`src/rtl/mux_arbiter_pkg.sv`:
```
// Shared types and default constants for the two-requester mux arbiter.
package mux_arbiter_pkg;

  localparam int DEFAULT_WIDTH    = 8;
  localparam int DEFAULT_MAX_HOLD = 4;

  typedef enum logic [1:0] {
    IDLE  = 2'b00,
    GNT_A = 2'b01,
    GNT_B = 2'b10
  } state_e;

  typedef enum logic {
    SIDE_A = 1'b0,
    SIDE_B = 1'b1
  } side_e;

  // Last hold count a grant may reach before a contested handover (1..15 legal).
  function automatic logic [3:0] holdLimit(input int maxHold);
    return 4'(maxHold - 1);
  endfunction

endpackage

```
`src/rtl/mux_arbiter_if.sv`:
```
// Request/grant and data bundle between the two requesters and the arbiter.
interface mux_arbiter_if
  import mux_arbiter_pkg::*;
#(
  parameter int WIDTH = DEFAULT_WIDTH
);

  logic             req_a;
  logic             req_b;
  logic [WIDTH-1:0] a;
  logic [WIDTH-1:0] b;
  logic             gnt_a;
  logic             gnt_b;
  logic             sel;
  logic [WIDTH-1:0] y;
  logic             y_valid;

  modport master (
    output req_a, req_b, a, b,
    input  gnt_a, gnt_b, sel, y, y_valid
  );

  modport slave (
    input  req_a, req_b, a, b,
    output gnt_a, gnt_b, sel, y, y_valid
  );

endinterface

```
`src/rtl/mux_arbiter_mux2.sv`:
```
// One-bit 2:1 multiplexer built from gate primitives: y = sel ? b : a.
module mux_arbiter_mux2 (
  input  wire a,
  input  wire b,
  input  wire sel,
  output wire y
);

  wire selN;
  wire pickA;
  wire pickB;

  not u_inv  (selN, sel);
  and u_andA (pickA, a, selN);
  and u_andB (pickB, b, sel);
  or  u_or   (y, pickA, pickB);

endmodule

```
`src/rtl/mux_arbiter.sv`:
```
// Two-requester arbiter with bounded hold time driving a gate-level shared mux.
module mux_arbiter
  import mux_arbiter_pkg::*;
#(
  parameter int WIDTH    = DEFAULT_WIDTH,
  parameter int MAX_HOLD = DEFAULT_MAX_HOLD
) (
  input  logic          clk,
  input  logic          rst_n,
  mux_arbiter_if.slave  arb_io
);

  localparam logic [3:0] HOLD_LAST = holdLimit(MAX_HOLD);

  state_e     state_q, state_d;
  logic [3:0] holdCnt_q, holdCnt_d;
  side_e      lastGnt_q, lastGnt_d;
  logic       sel_q, sel_d;
  wire  [WIDTH-1:0] yBits;

  // lastGnt resets to B so that A wins the first tie after reset.
  always_ff @(posedge clk or negedge rst_n) begin
    if (!rst_n) begin
      state_q   <= IDLE;
      holdCnt_q <= 4'd0;
      lastGnt_q <= SIDE_B;
      sel_q     <= 1'b0;
    end else begin
      state_q   <= state_d;
      holdCnt_q <= holdCnt_d;
      lastGnt_q <= lastGnt_d;
      sel_q     <= sel_d;
    end
  end

  always_comb begin
    state_d   = state_q;
    holdCnt_d = holdCnt_q;
    lastGnt_d = lastGnt_q;
    sel_d     = sel_q;

    case (state_q)
      IDLE: begin
        if (arb_io.req_a && !arb_io.req_b) begin
          state_d = GNT_A;
        end else if (!arb_io.req_a && arb_io.req_b) begin
          state_d = GNT_B;
        end else if (arb_io.req_a && arb_io.req_b) begin
          state_d = (lastGnt_q == SIDE_B) ? GNT_A : GNT_B;
        end
      end
      GNT_A: begin
        if (!arb_io.req_a) begin
          state_d = arb_io.req_b ? GNT_B : IDLE;
        end else if (arb_io.req_b && (holdCnt_q == HOLD_LAST)) begin
          state_d = GNT_B;
        end
      end
      GNT_B: begin
        if (!arb_io.req_b) begin
          state_d = arb_io.req_a ? GNT_A : IDLE;
        end else if (arb_io.req_a && (holdCnt_q == HOLD_LAST)) begin
          state_d = GNT_A;
        end
      end
      default: state_d = IDLE;
    endcase

    // Count restarts on every grant entry and saturates while the grant is kept.
    if (state_d == IDLE || state_d != state_q) begin
      holdCnt_d = 4'd0;
    end else if (holdCnt_q != HOLD_LAST) begin
      holdCnt_d = holdCnt_q + 4'd1;
    end

    if (state_d == GNT_A) begin
      lastGnt_d = SIDE_A;
      sel_d     = 1'b0;
    end else if (state_d == GNT_B) begin
      lastGnt_d = SIDE_B;
      sel_d     = 1'b1;
    end
  end

  for (genvar i = 0; i < WIDTH; i++) begin : g_mux
    mux_arbiter_mux2 u_mux2 (
      .a   (arb_io.a[i]),
      .b   (arb_io.b[i]),
      .sel (sel_q),
      .y   (yBits[i])
    );
  end

  assign arb_io.gnt_a   = (state_q == GNT_A);
  assign arb_io.gnt_b   = (state_q == GNT_B);
  assign arb_io.sel     = sel_q;
  assign arb_io.y       = yBits;
  assign arb_io.y_valid = (state_q == GNT_A) || (state_q == GNT_B);

endmodule

```
`src/flat_wrapper.sv`:
```
// flat-port wrapper written by rule: the top's interface ports become plain ports
module mux_arbiter_flat import mux_arbiter_pkg::*;
#(
  parameter int WIDTH    = DEFAULT_WIDTH,
  parameter int MAX_HOLD = DEFAULT_MAX_HOLD
)
  (clk, rst_n, arb_io_req_a, arb_io_req_b, arb_io_a, arb_io_b, arb_io_gnt_a, arb_io_gnt_b, arb_io_sel, arb_io_y, arb_io_y_valid);
  mux_arbiter_if #(.WIDTH(WIDTH)) arb_io_i ();
  input  logic clk;
  input  logic rst_n;
  input wire logic [$bits(arb_io_i.req_a)-1:0] arb_io_req_a;
  input wire logic [$bits(arb_io_i.req_b)-1:0] arb_io_req_b;
  input wire logic [$bits(arb_io_i.a)-1:0] arb_io_a;
  input wire logic [$bits(arb_io_i.b)-1:0] arb_io_b;
  output wire logic [$bits(arb_io_i.gnt_a)-1:0] arb_io_gnt_a;
  output wire logic [$bits(arb_io_i.gnt_b)-1:0] arb_io_gnt_b;
  output wire logic [$bits(arb_io_i.sel)-1:0] arb_io_sel;
  output wire logic [$bits(arb_io_i.y)-1:0] arb_io_y;
  output wire logic [$bits(arb_io_i.y_valid)-1:0] arb_io_y_valid;
  assign arb_io_i.req_a = arb_io_req_a;
  assign arb_io_i.req_b = arb_io_req_b;
  assign arb_io_i.a = arb_io_a;
  assign arb_io_i.b = arb_io_b;
  assign arb_io_gnt_a = arb_io_i.gnt_a;
  assign arb_io_gnt_b = arb_io_i.gnt_b;
  assign arb_io_sel = arb_io_i.sel;
  assign arb_io_y = arb_io_i.y;
  assign arb_io_y_valid = arb_io_i.y_valid;
  mux_arbiter #(.WIDTH(WIDTH), .MAX_HOLD(MAX_HOLD)) u_core (.clk(clk), .rst_n(rst_n), .arb_io(arb_io_i));
endmodule
```
`config.mk`:
```
export PLATFORM = ihp-sg13g2
export DESIGN_NAME = mux_arbiter_flat
export DESIGN_NICKNAME = d
export VERILOG_FILES = /design/src/rtl/mux_arbiter_pkg.sv /design/src/rtl/mux_arbiter_if.sv /design/src/rtl/mux_arbiter_mux2.sv /design/src/rtl/mux_arbiter.sv /design/src/flat_wrapper.sv
export SDC_FILE = /design/constraint.sdc
export NUM_CORES = 1
export LEC_CHECK = 0
export BUFFER_PORTS_ARGS = -buffer_cell sg13g2_buf_2
export CORE_AREA = 20 20 83 86
export DETAILED_ROUTE_END_ITERATION = 10
export DIE_AREA = 0 0 103 106
export HOLD_SLACK_MARGIN = 0.05
export MAX_ROUTING_LAYER = Metal4
export PLACE_DENSITY = 0.49
export SLEW_MARGIN = 15
export SYNTH_ARGS = -nofsm -noshare
export SYNTH_HDL_FRONTEND = slang
export SYNTH_SLANG_ARGS = --single-unit
```
`constraint.sdc`:
```
create_clock -name clk -period 0.9 [get_ports clk]
set_input_delay 0.18 -clock clk [delete_from_list [all_inputs] [get_ports clk]]
set_output_delay 0.18 -clock clk [all_outputs]
set_load 0.01 [all_outputs]
```
`ihp-sg13g2_excerpts/config.mk`:
```
# From ihp-sg13g2/config.mk (excerpt)
# The design's config.mk overrides what is set with ?=.
export DONT_USE_CELLS += \
sg13g2_lgcp_1 \
sg13g2_sighold \
sg13g2_slgcp_1 \
sg13g2_dfrbp_2
export CORE_MARGIN ?= 17.5
export PLACE_DENSITY ?= 0.65
export MIN_ROUTING_LAYER    ?= Metal2
export MAX_ROUTING_LAYER    ?= Metal5
```
`ihp-sg13g2_excerpts/tech.lef`:
```
# From ihp-sg13g2/lef/sg13g2_tech.lef (excerpt)
LAYER Metal2
  TYPE ROUTING ;
  DIRECTION VERTICAL ;
  PITCH 0.48 ;
  WIDTH 0.20 ;
END Metal2
LAYER Metal3
  TYPE ROUTING ;
  DIRECTION HORIZONTAL ;
  PITCH 0.42 ;
  WIDTH 0.20 ;
END Metal3
LAYER Metal4
  TYPE ROUTING ;
  DIRECTION VERTICAL ;
  PITCH 0.48 ;
  WIDTH 0.20 ;
END Metal4
LAYER Metal5
  TYPE ROUTING ;
  DIRECTION HORIZONTAL ;
  PITCH 0.42 ;
  WIDTH 0.20 ;
END Metal5
# From ihp-sg13g2/lef/sg13g2_stdcell.lef (excerpt)
SITE CoreSite
  CLASS CORE ;
  SIZE 0.48 BY 3.78 ;
END CoreSite
```
`ihp-sg13g2_excerpts/setRC.tcl`:
```
# From ihp-sg13g2/setRC.tcl (excerpt)
# Resistance in kohm and capacitance in pF, per um of wire. Final timing uses extracted values instead.
set_layer_rc -layer Metal2 -resistance 2.53519E-03 -capacitance 1.69121E-04
set_layer_rc -layer Metal3 -resistance 1.54329E-03 -capacitance 1.82832E-04
set_layer_rc -layer Metal4 -resistance 6.31424E-04 -capacitance 1.66454E-04
set_layer_rc -layer Metal5 -resistance 6.84051E-04 -capacitance 8.57431E-05
set_wire_rc -signal -resistance 2.07259E-03 -capacitance 1.73072E-04
set_wire_rc -clock -resistance 2.48603E-03 -capacitance 1.44812E-04
```
`ihp-sg13g2_excerpts/cells.lib`:
```
/* Parts of the Liberty data used for synthesis and timing (excerpt, values as in the source).
   Cells: for some kinds of gate, the type with the most instances after synthesis of the first run.
   Some cells of the worst setup path after synthesis of the first run are included. Delay tables
   are given for some arcs of that path, cut to the rows and columns near its slews and loads. Of an
   arc's conditions, only those that set its delay on the path are kept. The other tables are
   samples, cut to their first index points. Other cells, attributes and tables are omitted. */
/* ihp-sg13g2/lib/sg13g2_stdcell_typ_1p20V_25C.lib */
library (sg13g2_stdcell_typ_1p20V_25C) {
  delay_model : table_lookup;
  capacitive_load_unit (1,pf);
  leakage_power_unit : "1pW";
  time_unit : "1ns";
  voltage_unit : "1V";
  nom_temperature : 25;
  nom_voltage : 1.2;
  operating_conditions (sg13g2_stdcell_typ_1p20V_25C) {
    process : 1;
    temperature : 25;
    voltage : 1.2;
  }
  power_lut_template (POWER_7x7ds1) {
    variable_1 : input_transition_time;
    variable_2 : total_output_net_capacitance;
  }
  lu_table_template (TIMING_DELAY_7x7ds1) {
    variable_1 : input_net_transition;
    variable_2 : total_output_net_capacitance;
  }
  power_lut_template (passive_POWER_7x1ds1) {
    variable_1 : input_transition_time;
  }
  cell (sg13g2_a221oi_1) {
    area : 14.5152;
    pin (Y) {
      direction : "output";
      function : "!((A1*A2)+(B1*B2)+C1)";
      max_capacitance : 0.3;
      timing () {
        related_pin : "B2";
        timing_sense : negative_unate;
        timing_type : combinational;
        when : "(A1 * !A2 * B1 * !C1)";
        cell_rise (TIMING_DELAY_7x7ds1) {
          index_1 ("0.0186, 0.0966");
          index_2 ("0.001, 0.0234, 0.039");
          values ( \
            "0.107336, 0.3069, 0.444153", \
            "0.136267, 0.33759, 0.475176" \
          );
        }
      }
    }
    pin (A1) {
      direction : "input";
      capacitance : 0.00296655;
    }
    pin (A2) {
      direction : "input";
      capacitance : 0.00300247;
    }
    pin (B1) {
      direction : "input";
      capacitance : 0.00292453;
    }
    pin (B2) {
      direction : "input";
      capacitance : 0.00302059;
    }
    pin (C1) {
      direction : "input";
      capacitance : 0.0028559;
    }
  }
  cell (sg13g2_and2_1) {
    area : 9.072;
    pin (X) {
      direction : "output";
      function : "(A*B)";
      max_capacitance : 0.3;
      timing () {
        related_pin : "A";
        timing_sense : positive_unate;
        timing_type : combinational;
        cell_rise (TIMING_DELAY_7x7ds1) {
          index_1 ("0.0186, 0.0966");
          index_2 ("0.001, 0.0234, 0.039");
          values ( \
            "0.0662975, 0.135082, 0.178785", \
            "0.0984872, 0.168245, 0.211872" \
          );
        }
      }
    }
    pin (A) {
      direction : "input";
      capacitance : 0.00254256;
    }
    pin (B) {
      direction : "input";
      capacitance : 0.00253612;
    }
  }
  cell (sg13g2_and2_2) {
    area : 10.8864;
    pin (X) {
      direction : "output";
      function : "(A*B)";
      max_capacitance : 0.6;
      timing () {
        related_pin : "A";
        timing_sense : positive_unate;
        timing_type : combinational;
        cell_rise (TIMING_DELAY_7x7ds1) {
          index_1 ("0.0186, 0.0966");
          index_2 ("0.001, 0.0468");
          values ( \
            "0.0820807, 0.159907", \
            "0.118442, 0.19711" \
          );
        }
      }
    }
    pin (A) {
      direction : "input";
      capacitance : 0.00253864;
    }
    pin (B) {
      direction : "input";
      capacitance : 0.00255322;
    }
  }
  cell (sg13g2_buf_1) {
    area : 7.2576;
    cell_leakage_power : 110.317;
    pin (X) {
      direction : "output";
      function : "A";
      max_capacitance : 0.3;
    }
    pin (A) {
      direction : "input";
      capacitance : 0.00226339;
    }
  }
  cell (sg13g2_dfrbpq_1) {
    area : 48.9888;
    cell_leakage_power : 510.516;
    pin (Q) {
      direction : "output";
      function : "IQ";
      max_capacitance : 0.3;
      timing () {
        related_pin : "CLK";
        timing_sense : non_unate;
        timing_type : rising_edge;
        cell_rise (TIMING_DELAY_7x7ds1) {
          index_1 ("0.0186, 0.0966");
          index_2 ("0.001, 0.0234");
          values ( \
            "0.156312, 0.221556", \
            "0.193883, 0.259702" \
          );
        }
      }
    }
    pin (CLK) {
      direction : "input";
      capacitance : 0.00276968;
      internal_power () {
        rise_power (passive_POWER_7x1ds1) {
          index_1 ("0.0186, 0.0966, 0.174");
          values ( \
            "0.0110468, 0.0106605, 0.0106869" \
          );
        }
      }
    }
    pin (D) {
      direction : "input";
      capacitance : 0.00141962;
    }
    pin (RESET_B) {
      direction : "input";
      capacitance : 0.00508666;
    }
    ff (IQ,IQN) {
      clear : "RESET_B'";
      clocked_on : "CLK";
      next_state : "D";
    }
  }
  cell (sg13g2_mux2_1) {
    area : 18.144;
    cell_leakage_power : 246.339;
    pin (X) {
      direction : "output";
      function : "(!S*A0)+(S*A1)";
      max_capacitance : 0.3;
      timing () {
        related_pin : "S";
        timing_sense : negative_unate;
        timing_type : combinational;
        when : "(A0 * !A1)";
        cell_fall (TIMING_DELAY_7x7ds1) {
          index_1 ("0.0186, 0.0966");
          index_2 ("0.001, 0.0234, 0.039");
          values ( \
            "0.138607, 0.204684, 0.240811", \
            "0.171992, 0.237997, 0.274246" \
          );
        }
      }
      internal_power () {
        related_pin : "S";
        rise_power (POWER_7x7ds1) {
          index_1 ("0.0186, 0.0966");
          index_2 ("0.001, 0.0234");
          values ( \
            "0.00907677, 0.00945737", \
            "0.00898543, 0.00934673" \
          );
        }
      }
    }
    pin (A0) {
      direction : "input";
      capacitance : 0.00278055;
    }
    pin (A1) {
      direction : "input";
      capacitance : 0.00288461;
    }
    pin (S) {
      direction : "input";
      capacitance : 0.00505031;
    }
  }
  cell (sg13g2_nand2_1) {
    area : 7.2576;
    cell_leakage_power : 81.2456;
    pin (Y) {
      direction : "output";
      function : "!(A*B)";
      max_capacitance : 0.3;
    }
    pin (A) {
      direction : "input";
      capacitance : 0.00288593;
    }
    pin (B) {
      direction : "input";
      capacitance : 0.00297812;
    }
  }
  cell (sg13g2_nor2_1) {
    area : 7.2576;
    cell_leakage_power : 82.9235;
    pin (Y) {
      direction : "output";
      function : "!(A+B)";
      max_capacitance : 0.3;
    }
    pin (A) {
      direction : "input";
      capacitance : 0.00304068;
    }
    pin (B) {
      direction : "input";
      capacitance : 0.00291906;
    }
  }
}
```
======== Word level (Yosys, flattened, before mapping) ========
Cells that the tools add are included.
storage, ports and cells
  bits in registers ....................... 8
  bits of input ports ..................... 20
  output and inout port bits .............. 12
  logic and storage cells ................. 65
cells by class
  add/subtract/negate cells ............... 1
  eq/ne operators ......................... 7
  muxes and demuxes ....................... 15
  bitwise operators ....................... 25
  reduce and logical (&&, ||, !) cells .... 13
operator list
  cell                                                                      count
  2-bit 2-to-1 mux                                                          9
  1-bit bitwise AND                                                         16
  4-bit 2-to-1 mux                                                          2
  1-bit OR                                                                  8
  2-bit one-hot mux with 3 select lines                                     1
  1-bit logical AND                                                         5
  4-bit by 1-bit adder with 4-bit output (second input constant)            1
  2-bit by 1-bit equality test with 1-bit output (second input constant)    2
  2-bit equality test (second input constant)                               2
  4-bit by 2-bit equality test with 1-bit output (second input constant)    1
  2-bit logical NOT                                                         2
  4-bit by 2-bit inequality test with 1-bit output (second input constant)  1
  2-bit nonzero test                                                        2
  1-bit 2-to-1 mux                                                          3
  1-bit logical NOT                                                         2
  1-bit logical OR                                                          2
  2-bit inequality test                                                     1
  1-bit inverter                                                            1

======== Depth between registers and ports, before layout ========
Gate-level depths: netlist of the first run.
  depth after elaboration ................. 8
  depth in mapped cells ................... 5
  mapped depth without buffers ............ 5

======== Hierarchy ========
Synthesis of the first run repeated with hierarchy kept, for this count alone.
second synthesis, totals
  cells, all modules ...................... 66
  area total of the unflattened synthesis .. 1012.4 um^2
by module, submodules not included
  module            times used  cells each  area each (um^2)  sequential area each (um^2)
  mux_arbiter       1           58          867.3             391.9
  mux_arbiter_mux2  8           1           18.1              0.0

======== Worst setup path before layout of the first run ========
No wires, ideal clock.
  path kind ............................... register to register
  from .................................... register u_core.holdCnt_q[0]
  to ...................................... register u_core.lastGnt_q
  setup time .............................. 138 ps
  arrival time ............................ 719 ps
  required time ........................... 762 ps
  setup slack ............................. 43 ps
  cell stages (with the launch flop) ...... 5
  buffers on the path ..................... 0
  clock period less this slack ............ 857 ps
  cells stage by stage .................... dfrbpq_1 and2_2 and2_1 mux2_1 a221oi_1
on the way
  cells in the longest elaborated chain, start to end .. 7
  elaborated cells on any way between the ends .. 12
  classes of those cells .................. eq/ne (3); mux (6); reduce/logical (3)
ends and longest elaborated chain
  element                                                                                       RTL line                              source
  from (decl)                                                                                   mux_arbiter.sv:16                     logic [3:0] holdCnt_q, holdCnt_d;
  from (signal assigned)                                                                        mux_arbiter.sv:30                     holdCnt_q <= holdCnt_d;
  4-bit by 2-bit equality test with 1-bit output (*)                                            mux_arbiter.sv:55, mux_arbiter.sv:62
  1-bit logical AND (on tied branches)                                                          mux_arbiter.sv:62, mux_arbiter.sv:55
  2-bit 2-to-1 mux (on tied branches)                                                           mux_arbiter.sv:62, mux_arbiter.sv:55
  2-bit 2-to-1 mux (on tied branches)                                                           mux_arbiter.sv:60, mux_arbiter.sv:53
  2-bit one-hot mux with 3 select lines (*)                                                     mux_arbiter.sv:42                     case (state_q)
  2-bit by 1-bit equality test with 1-bit output / 2-bit equality test (equally long branches)  mux_arbiter.sv:76, mux_arbiter.sv:79
  1-bit 2-to-1 mux / 2-bit nonzero test (equally long branches)                                 --
  to (signal assigned)                                                                          mux_arbiter.sv:31                     lastGnt_q <= lastGnt_d;
  to (decl)                                                                                     mux_arbiter.sv:17                     side_e lastGnt_q, lastGnt_d;
Every way passes the cells marked *; elsewhere a longest branch is shown, timed or not.
A chain may end at the register's enable or synchronous reset.

======== Worst setup path in the final report of the first run ========
  from .................................... register u_core.holdCnt_q[2]
  to ...................................... register u_core.lastGnt_q
The elaborated chain is that of the path after synthesis.

======== The excerpt's cells in the synthesized netlist of the first run ========
instances and area
  library cell      count  area (um^2)
  mux2_1            10     181.4
  buf_1             9      65.3
  nand2_1           9      65.3
  dfrbpq_1          8      391.9
  nor2_1            6      43.5
  and2_1            2      18.1
  a221oi_1          1      14.5
  and2_2            1      10.9
  other types (15)  26     272.2
  total             72     1063.2

======== Slew, load and delay along the worst setup path after synthesis of the first run ========
No wires, ideal clock.
start of the path
  path kind ............................... register to register
  clock arrival at the launching flip-flop .. 0.0000 ns
arc by arc
  library cell  arc     edge in and out  input transition (ns)  load capacitance (pF)  cell delay (ns)
  dfrbpq_1      CLK->Q  rise->rise       0.0000                 0.0115                 0.1778
  and2_2        A->X    rise->rise       0.0573                 0.0200                 0.1325
  and2_1        A->X    rise->rise       0.0589                 0.0144                 0.1243
  mux2_1        S->X    rise->fall       0.0713                 0.0030                 0.1669
  a221oi_1      B2->Y   fall->rise       0.0365                 0.0014                 0.1176
at the end point
  arrival time ............................ 0.7192 ns
  required time ........................... 0.7620 ns
  setup slack ............................. 0.0428 ns

==> results.yml, run 1 <==
outcome:
  status: "complete, no violations"
placement:
  dpl_cell_area_um2: 1361
  port_buffers: 31
  dp_hpwl_um: 2040
  routabilityCongestion: 0.7018
  dp_cells: 104
synth:
  synth_seq_area_share_pct: 36.86
  netlist_area_um2: 1063
  synth_comb_area_leader: "simple AND/OR/NAND/NOR gates"
  synth_xor_area_share_pct: 1.365
  syn_nets: 92
  synth-compound-area-share_pct: 6.485
  post_synth_num_cell_types: 23
  synth_cells: 72
  ys_ff_latch: 8
  avgSynthCellArea_um2: 14.77
  muxShareOfSynthArea_pct: 17.06
  synthSimpleGateAreaFrac_pct: 31.06
  yosysWarningCount: 1
global_route:
  overflow: 0
  groute.usage.overall_pct: 4.250
  grt_max_degree: 9
  antenna_found_initial: 0
  grt_first_pass_wirelength_um: 3607
  grt_pass1_vias: 604
final_layout:
  final_cells: 118
  final_cell_area_um2: 1506
  syn2layout_area_growth_pct: 41.64
  multi_input_area_um2: 615.1
  diodes: 0
  drive_above_1_share_pct: 44.92
  final_common_cell: "buf_2"
  nNetsFinal: 140
  final_cell_mix: "36 x buf_2, 18 x buf_1, 10 x mux2_1, 9 x nand2_1"
  fillers: 251
  ff_latch_area_um2: 399.2
route:
  wirelength_um: 2540
  wl_metal4_um: 8
  wl_metal3_um: 1357
  drt_iter0_drc: 33
  wl_metal2_um: 1173
  wl_per_cell_um: 21.53
  remaining_drc_errors: 0
  drtAntennaViolNets: 0
  vias: 606
  firstDrtPassIters: 2
  vias_per_cell: 5.136
clock_tree:
  clk_pin_slew_ps: 50
  cts_root_buf: "buf_2"
  insertion_delay_ps: 150
  clock_path_buffers: 2
  cts_buffers: 3
  h-tree-depth: 1
  postCtsHoldBufs: 0
  clock-sinks: 8
  cts_tree: "done"
timing:
  holdWs_ps: 244.5
  setup_viol: 0
  period_needed_ps: 891.3
  rsz0062_at_grt: "true"
  drv_slew: 0
  hold_viol: 0
  timing.slew.headroom_pct: 93.09
  worst_pin_slew_ps: 173.3
  drv_fanout: 0
  max_freq_ghz: 1.122
  fin_crit_sh_pct: 99.03
  finalSetupTns_ps: 0
  fin_worst_skew_ps: 3.341
floorplan:
  die_area_um2: 10920
  row_count: 16
  dieWidth_um: 103
  core_um2: 3774
  nWellTaps: 0
  die_h_um: 106
  start_util_pct: 28.17
  io-pin-count: 32
critical_path:
  worstSetupPathType: "flip-flop to flip-flop"
  critPathRequiredTime_ps: 910
  startpoint_type: "flip-flop"
  cp-end-kind: "flip-flop"
  worstPathMaxFanout: 5
  arrival_ps: 900
job:
  drv_cap: 0
power:
  total_power_uw: 1102
  power.density_nw_per_um2: 731.5
  p_leak_uw: 0.1475
  ir_worst_vdd_v: 0.004266
min_path:
  min_path_type: "input pin to flip-flop"
critical path, cell delays in order, from the launching register on:
cell and delay, ps:
dfrbpq_2 190, nor2_2 110, nand2_2 90, mux2_1 150, o21ai_1 60, a221oi_1 150
power breakdown:
part	internal, uW	switching, uW
Clock	65.8	73.7
Combinational	227	165
Sequential	544	26.4
cell usage after synthesis:
library cell  instances  area share [%]
nor4_1                1             1.0
and2_1                2             1.7
buf_1                 9             6.1
or2_1                 1            0.85
inv_1                 2             1.0
o21ai_1               1            0.85
nand2_1               9             6.1
nor2_2                3             3.1
and4_1                1             1.4
nand3_1               3             2.6
nor2b_1               3             2.6
a221oi_1              1             1.4
xor2_1                1             1.4
nor3_1                1            0.85
mux2_1               10              17
and2_2                1             1.0
nor4_2                1             2.0
a21oi_1               5             4.3
dfrbpq_1              8              37
nand3b_1              1             1.2
nand2_2               1             1.0
and4_2                1             1.5
nor2_1                6             4.1
per-stage QoR:
| step | worst slack, ps | utilization (%) |
|---|---|---|
| after floorplan | 42.76 | - |
| after global placement | 27.93 | 36.06 |
| after detailed placement | 5.161 | 36.06 |
| after CTS | 1.505 | 37.98 |
| after global routing | -52.94 | 39.90 |
| final | 8.700 | 39.90 |
state kept, by name, summed over array words and instances, names as in the netlist:
name               count
u_core.arb_io.sel      1
u_core.state_q         2
u_core.holdCnt_q       4
u_core.lastGnt_q       1
final timing paths:
path	startpoint	end	slack [ps]	cells past startpoint
worst max-delay path	u_core.holdCnt_q[2]$_DFFE_PN0P_	u_core.lastGnt_q$_DFFE_PN1P_	9	5
worst min-delay path	arb_io_req_b	u_core.lastGnt_q$_DFFE_PN1P_	240	2
worst max register to register	u_core.holdCnt_q[2]$_DFFE_PN0P_	u_core.lastGnt_q$_DFFE_PN1P_	9	5
worst min register to register	u_core.holdCnt_q[0]$_DFFE_PN0P_	u_core.holdCnt_q[0]$_DFFE_PN0P_	370	2
max in group asynchronous	rst_n	u_core.lastGnt_q$_DFFE_PN1P_	600	1
min in group asynchronous	rst_n	u_core.holdCnt_q[2]$_DFFE_PN0P_	280	1
metal layers:
layer | part of all wire [%] | GRT usage, % | vias to the layer above
Metal1 | - | - | 340
Metal2 | 46 | 6.437 | 262
Metal3 | 53 | 5.727 | 4
Metal4 | 0.31 | 0 | 0
Metal5 | 0 | - | -
final cells by class:
class / count / area share (%)
clock buffers: 3 / 1.807
multi-input cells: 53 / 40.84
repair buffers: 52 / 30.12
inverters: 2 / 0.7229
flip-flops and latches: 8 / 26.51
kinds of logic after synthesis:
logic type / after synthesis
AND/OR/NAND/NOR: 35
buffers and inverters: 11
multiplexers: 10
flip-flops: 8
AO/OA/AOI/OAI: 7
XOR/XNOR: 1
what timing repair did:
action	CTS	global route
resized for setup	7	4
setup endpoints to repair	9	10
pin swaps	2	6
setup buffers	3	8
(Power assumes the default switching activity.)
==> run 2: changes to the inputs <==
- ABC_AREA: not set -> 1
==> run 2 against run 1 <==
  * The run now ends with negative setup slack unresolved
  * Utilization increased by 3.3 points
  * Count of clock-buffer cells in the layout grew 1
  * Sequential share of layout area shrank 2.0 points
  * Maximum frequency shrank 13%
  * Critical path type unchanged
  * Non-clock buffer count grew 9
  * Combinational power rose by 46%
  * Sequential power is 3.7% higher
  * Synthesized cell count increased by 9.7%
  * Routed wire length rose by 5.4%
  * Final cell count up 14%
  * Clock skew fell by 0.72 ps
==> results.yml, run 2 <==
floorplan:
  dieWidth_um: 103
  io-pin-count: 32
  start_util_pct: 28.17
  die_area_um2: 10920
  row_count: 16
  core_um2: 3774
  die_h_um: 106
  nWellTaps: 0
synth:
  synth_common_cells: "14 x nand2_1, 9 x buf_1, 8 x dfrbpq_1, 8 x mux2_1, 7 x inv_1"
  synth_largest_area_cell: "dfrbpq_1"
  avgSynthCellArea_um2: 13.46
  netlist_area_um2: 1063
  synth_cells: 79
  synth_seq_area_share_pct: 36.86
  synth_flop_cell: "dfrbpq_1"
  yosysWarningCount: 1
  syn_nets: 99
  post_synth_num_cell_types: 19
  synth.area.top_cells: "dfrbpq_1 37%, mux2_1 14%, nand2_1 9.6%"
  ys_ff_latch: 8
  synth.top_cell.area_share_pct: 36.86
  yosysMostFrequentCell: "nand2_1"
critical_path:
  cp-end-kind: "flip-flop"
  critPathRequiredTime_ps: 930
  slowest_delay_ps: 220
  r2r_start: "u_core.state_q[0]$_DFF_PN0_"
  r2r_slack_ps: -120
  arrival_ps: 1050
  cp-endpoint: "u_core.holdCnt_q[1]$_DFFE_PN0P_"
  worstRegToRegCells: 10
  cp_num_buf_inv: 2
  cp_slowest_cell: "dfrbpq_2"
  cp_top_family: "simple AND/OR/NAND/NOR gates"
  r2r_end: "u_core.holdCnt_q[1]$_DFFE_PN0P_"
  worstPathMaxFanout: 4
  cp-startpoint: "u_core.state_q[0]$_DFF_PN0_"
  timing.critical_path.depth: 10
  startpoint_type: "flip-flop"
  cp_common_cell: "nor2_2"
  crit_chain: "buf_2 > nor2_2 > nor2_2 > nor2_2 > nor2_2 > nand2_2 > nand2_2 > xnor2_1 > buf_4 > nor3_2"
  worstSetupPathType: "flip-flop to flip-flop"
route:
  wl_metal3_um: 1242
  wl_metal4_um: 18
  remaining_drc_errors: 0
  vias: 631
  vias_per_cell: 4.674
  wirelength_um: 2676
  drt_iter0_drc: 23
  wl_per_cell_um: 19.82
  drtAntennaViolNets: 0
  wl_metal2_um: 1415
  firstDrtPassIters: 3
timing:
  worst_pin_slew_ps: 127.3
  hold_viol: 0
  rsz0062_at_grt: "true"
  finalSetupTns_ps: -617.0
  drv_fanout: 0
  period_needed_ps: 1020
  fin_worst_skew_ps: 2.619
  timing.slew.headroom_pct: 94.92
  layout_setup_ws_ps: -120.1
  max_freq_ghz: 0.9803
  setup_viol: 8
  fin_crit_sh_pct: 113.3
  drv_slew: 0
clock_tree:
  cts_tree: "done"
  clk_pin_slew_ps: 50
  cts_buffers: 3
  insertion_delay_ps: 150
  postCtsHoldBufs: 0
  clock-sinks: 8
  clock_path_buffers: 2
  cts_root_buf: "buf_2"
  h-tree-depth: 1
final_layout:
  fin_util_pct: 43.22
  final_common_cell: "buf_2"
  regMostFlops: "u_core.holdCnt_q"
  final_cell_mix: "37 x buf_2, 25 x buf_1, 11 x nand2_1, 9 x nor2_2, 8 x mux2_1"
  largest_register_ff_count: 4
  final_cell_area_um2: 1631
  fillers: 254
  nNetsFinal: 156
  final_cells: 135
  top_regs: "u_core.holdCnt_q (4), u_core.state_q (2)"
  syn2layout_area_growth_pct: 53.41
  drive_above_1_share_pct: 49.63
  diodes: 0
placement:
  dpl_cell_area_um2: 1417
  port_buffers: 31
  routabilityCongestion: 0.7107
  dp_cells: 118
  dp_hpwl_um: 2196
global_route:
  grt_first_pass_wirelength_um: 4291
  antenna_found_initial: 0
  groute.usage.overall_pct: 5.008
  overflow: 0
  grt_pass1_vias: 690
  grt_max_degree: 9
outcome:
  status: "complete, but fails checks"
  violations: "negative setup slack"
job:
  drv_cap: 0
power:
  power.density_nw_per_um2: 810.1
  ir_worst_vdd_v: 0.008106
  p_leak_uw: 0.1404
min_path:
  min_path_type: "input pin to asynchronous set/reset pin"
## run 2: worst min path at each step
| stage | slack [ps] | to | from |
|---|---|---|---|
| global placement | 350 | u_core.arb_io.sel$_DFFE_PN0P_ | u_core.arb_io.sel$_DFFE_PN0P_ |
| finish | 290 | u_core.state_q[0]$_DFF_PN0_ | rst_n |
| global route | 280 | u_core.state_q[1]$_DFF_PN0_ | rst_n |
| CTS | 290 | u_core.state_q[0]$_DFF_PN0_ | rst_n |
| floorplan | 280 | u_core.arb_io.sel$_DFFE_PN0P_ | rst_n |
| detailed placement | 350 | u_core.arb_io.sel$_DFFE_PN0P_ | u_core.arb_io.sel$_DFFE_PN0P_ |
## run 2: per-layer routing
layer   global-route usage (%)  vias up  part of all wire (%)
Metal4                       0        0                  0.67
Metal1                       -      360                     -
Metal2                   8.828      265                    53
Metal3                   5.859        6                    46
Metal5                       -        -                     0
## run 2: cells by family (layout without fill, tap and decap cells)
| logic type | count (synthesis) | count (layout) | share of synthesized area, % |
|---|---|---|---|
| AND/OR/NAND/NOR | 37 | 37 | 30.03 |
| AO/OA/AOI/OAI | 5 | 5 | 4.608 |
| XOR/XNOR | 2 | 2 | 2.730 |
| flip-flops | 8 | 8 | 36.86 |
| buffers and inverters | 19 | 75 | 12.12 |
| multiplexers | 8 | 8 | 13.65 |
## run 2: timing repair
item,in CTS,in global routing
endpoints found under the setup margin,11,17
pin swaps,8,1
setup buffers,14,2
gates resized for setup,14,1
## run 2: power breakdown
group	internal [uW]	switching, uW
Combinational	325	246
Sequential	558	32.6
Clock	78.4	81.4
## run 2: area by class of cell
type,count,area [um^2],area share (%)
repair buffers,61,544.3,33.37
flip-flops and latches,8,399.2,24.47
clock buffers,4,34.47,2.113
inverters,10,63.50,3.893
multi-input cells,52,589.7,36.15
## run 2: stage by stage
stage	setup WS, ps	total power, uW	hold slack, ps
2_1_floorplan	-39.28	876.9	277.0
6_report	-120.1	1321	287.9
5_1_grt	-210.2	1400	284.7
3_3_place_gp	-119.9	1042	345.5
3_5_place_dp	-134.9	1048	350.7
4_1_cts	-110.6	1326	289.3
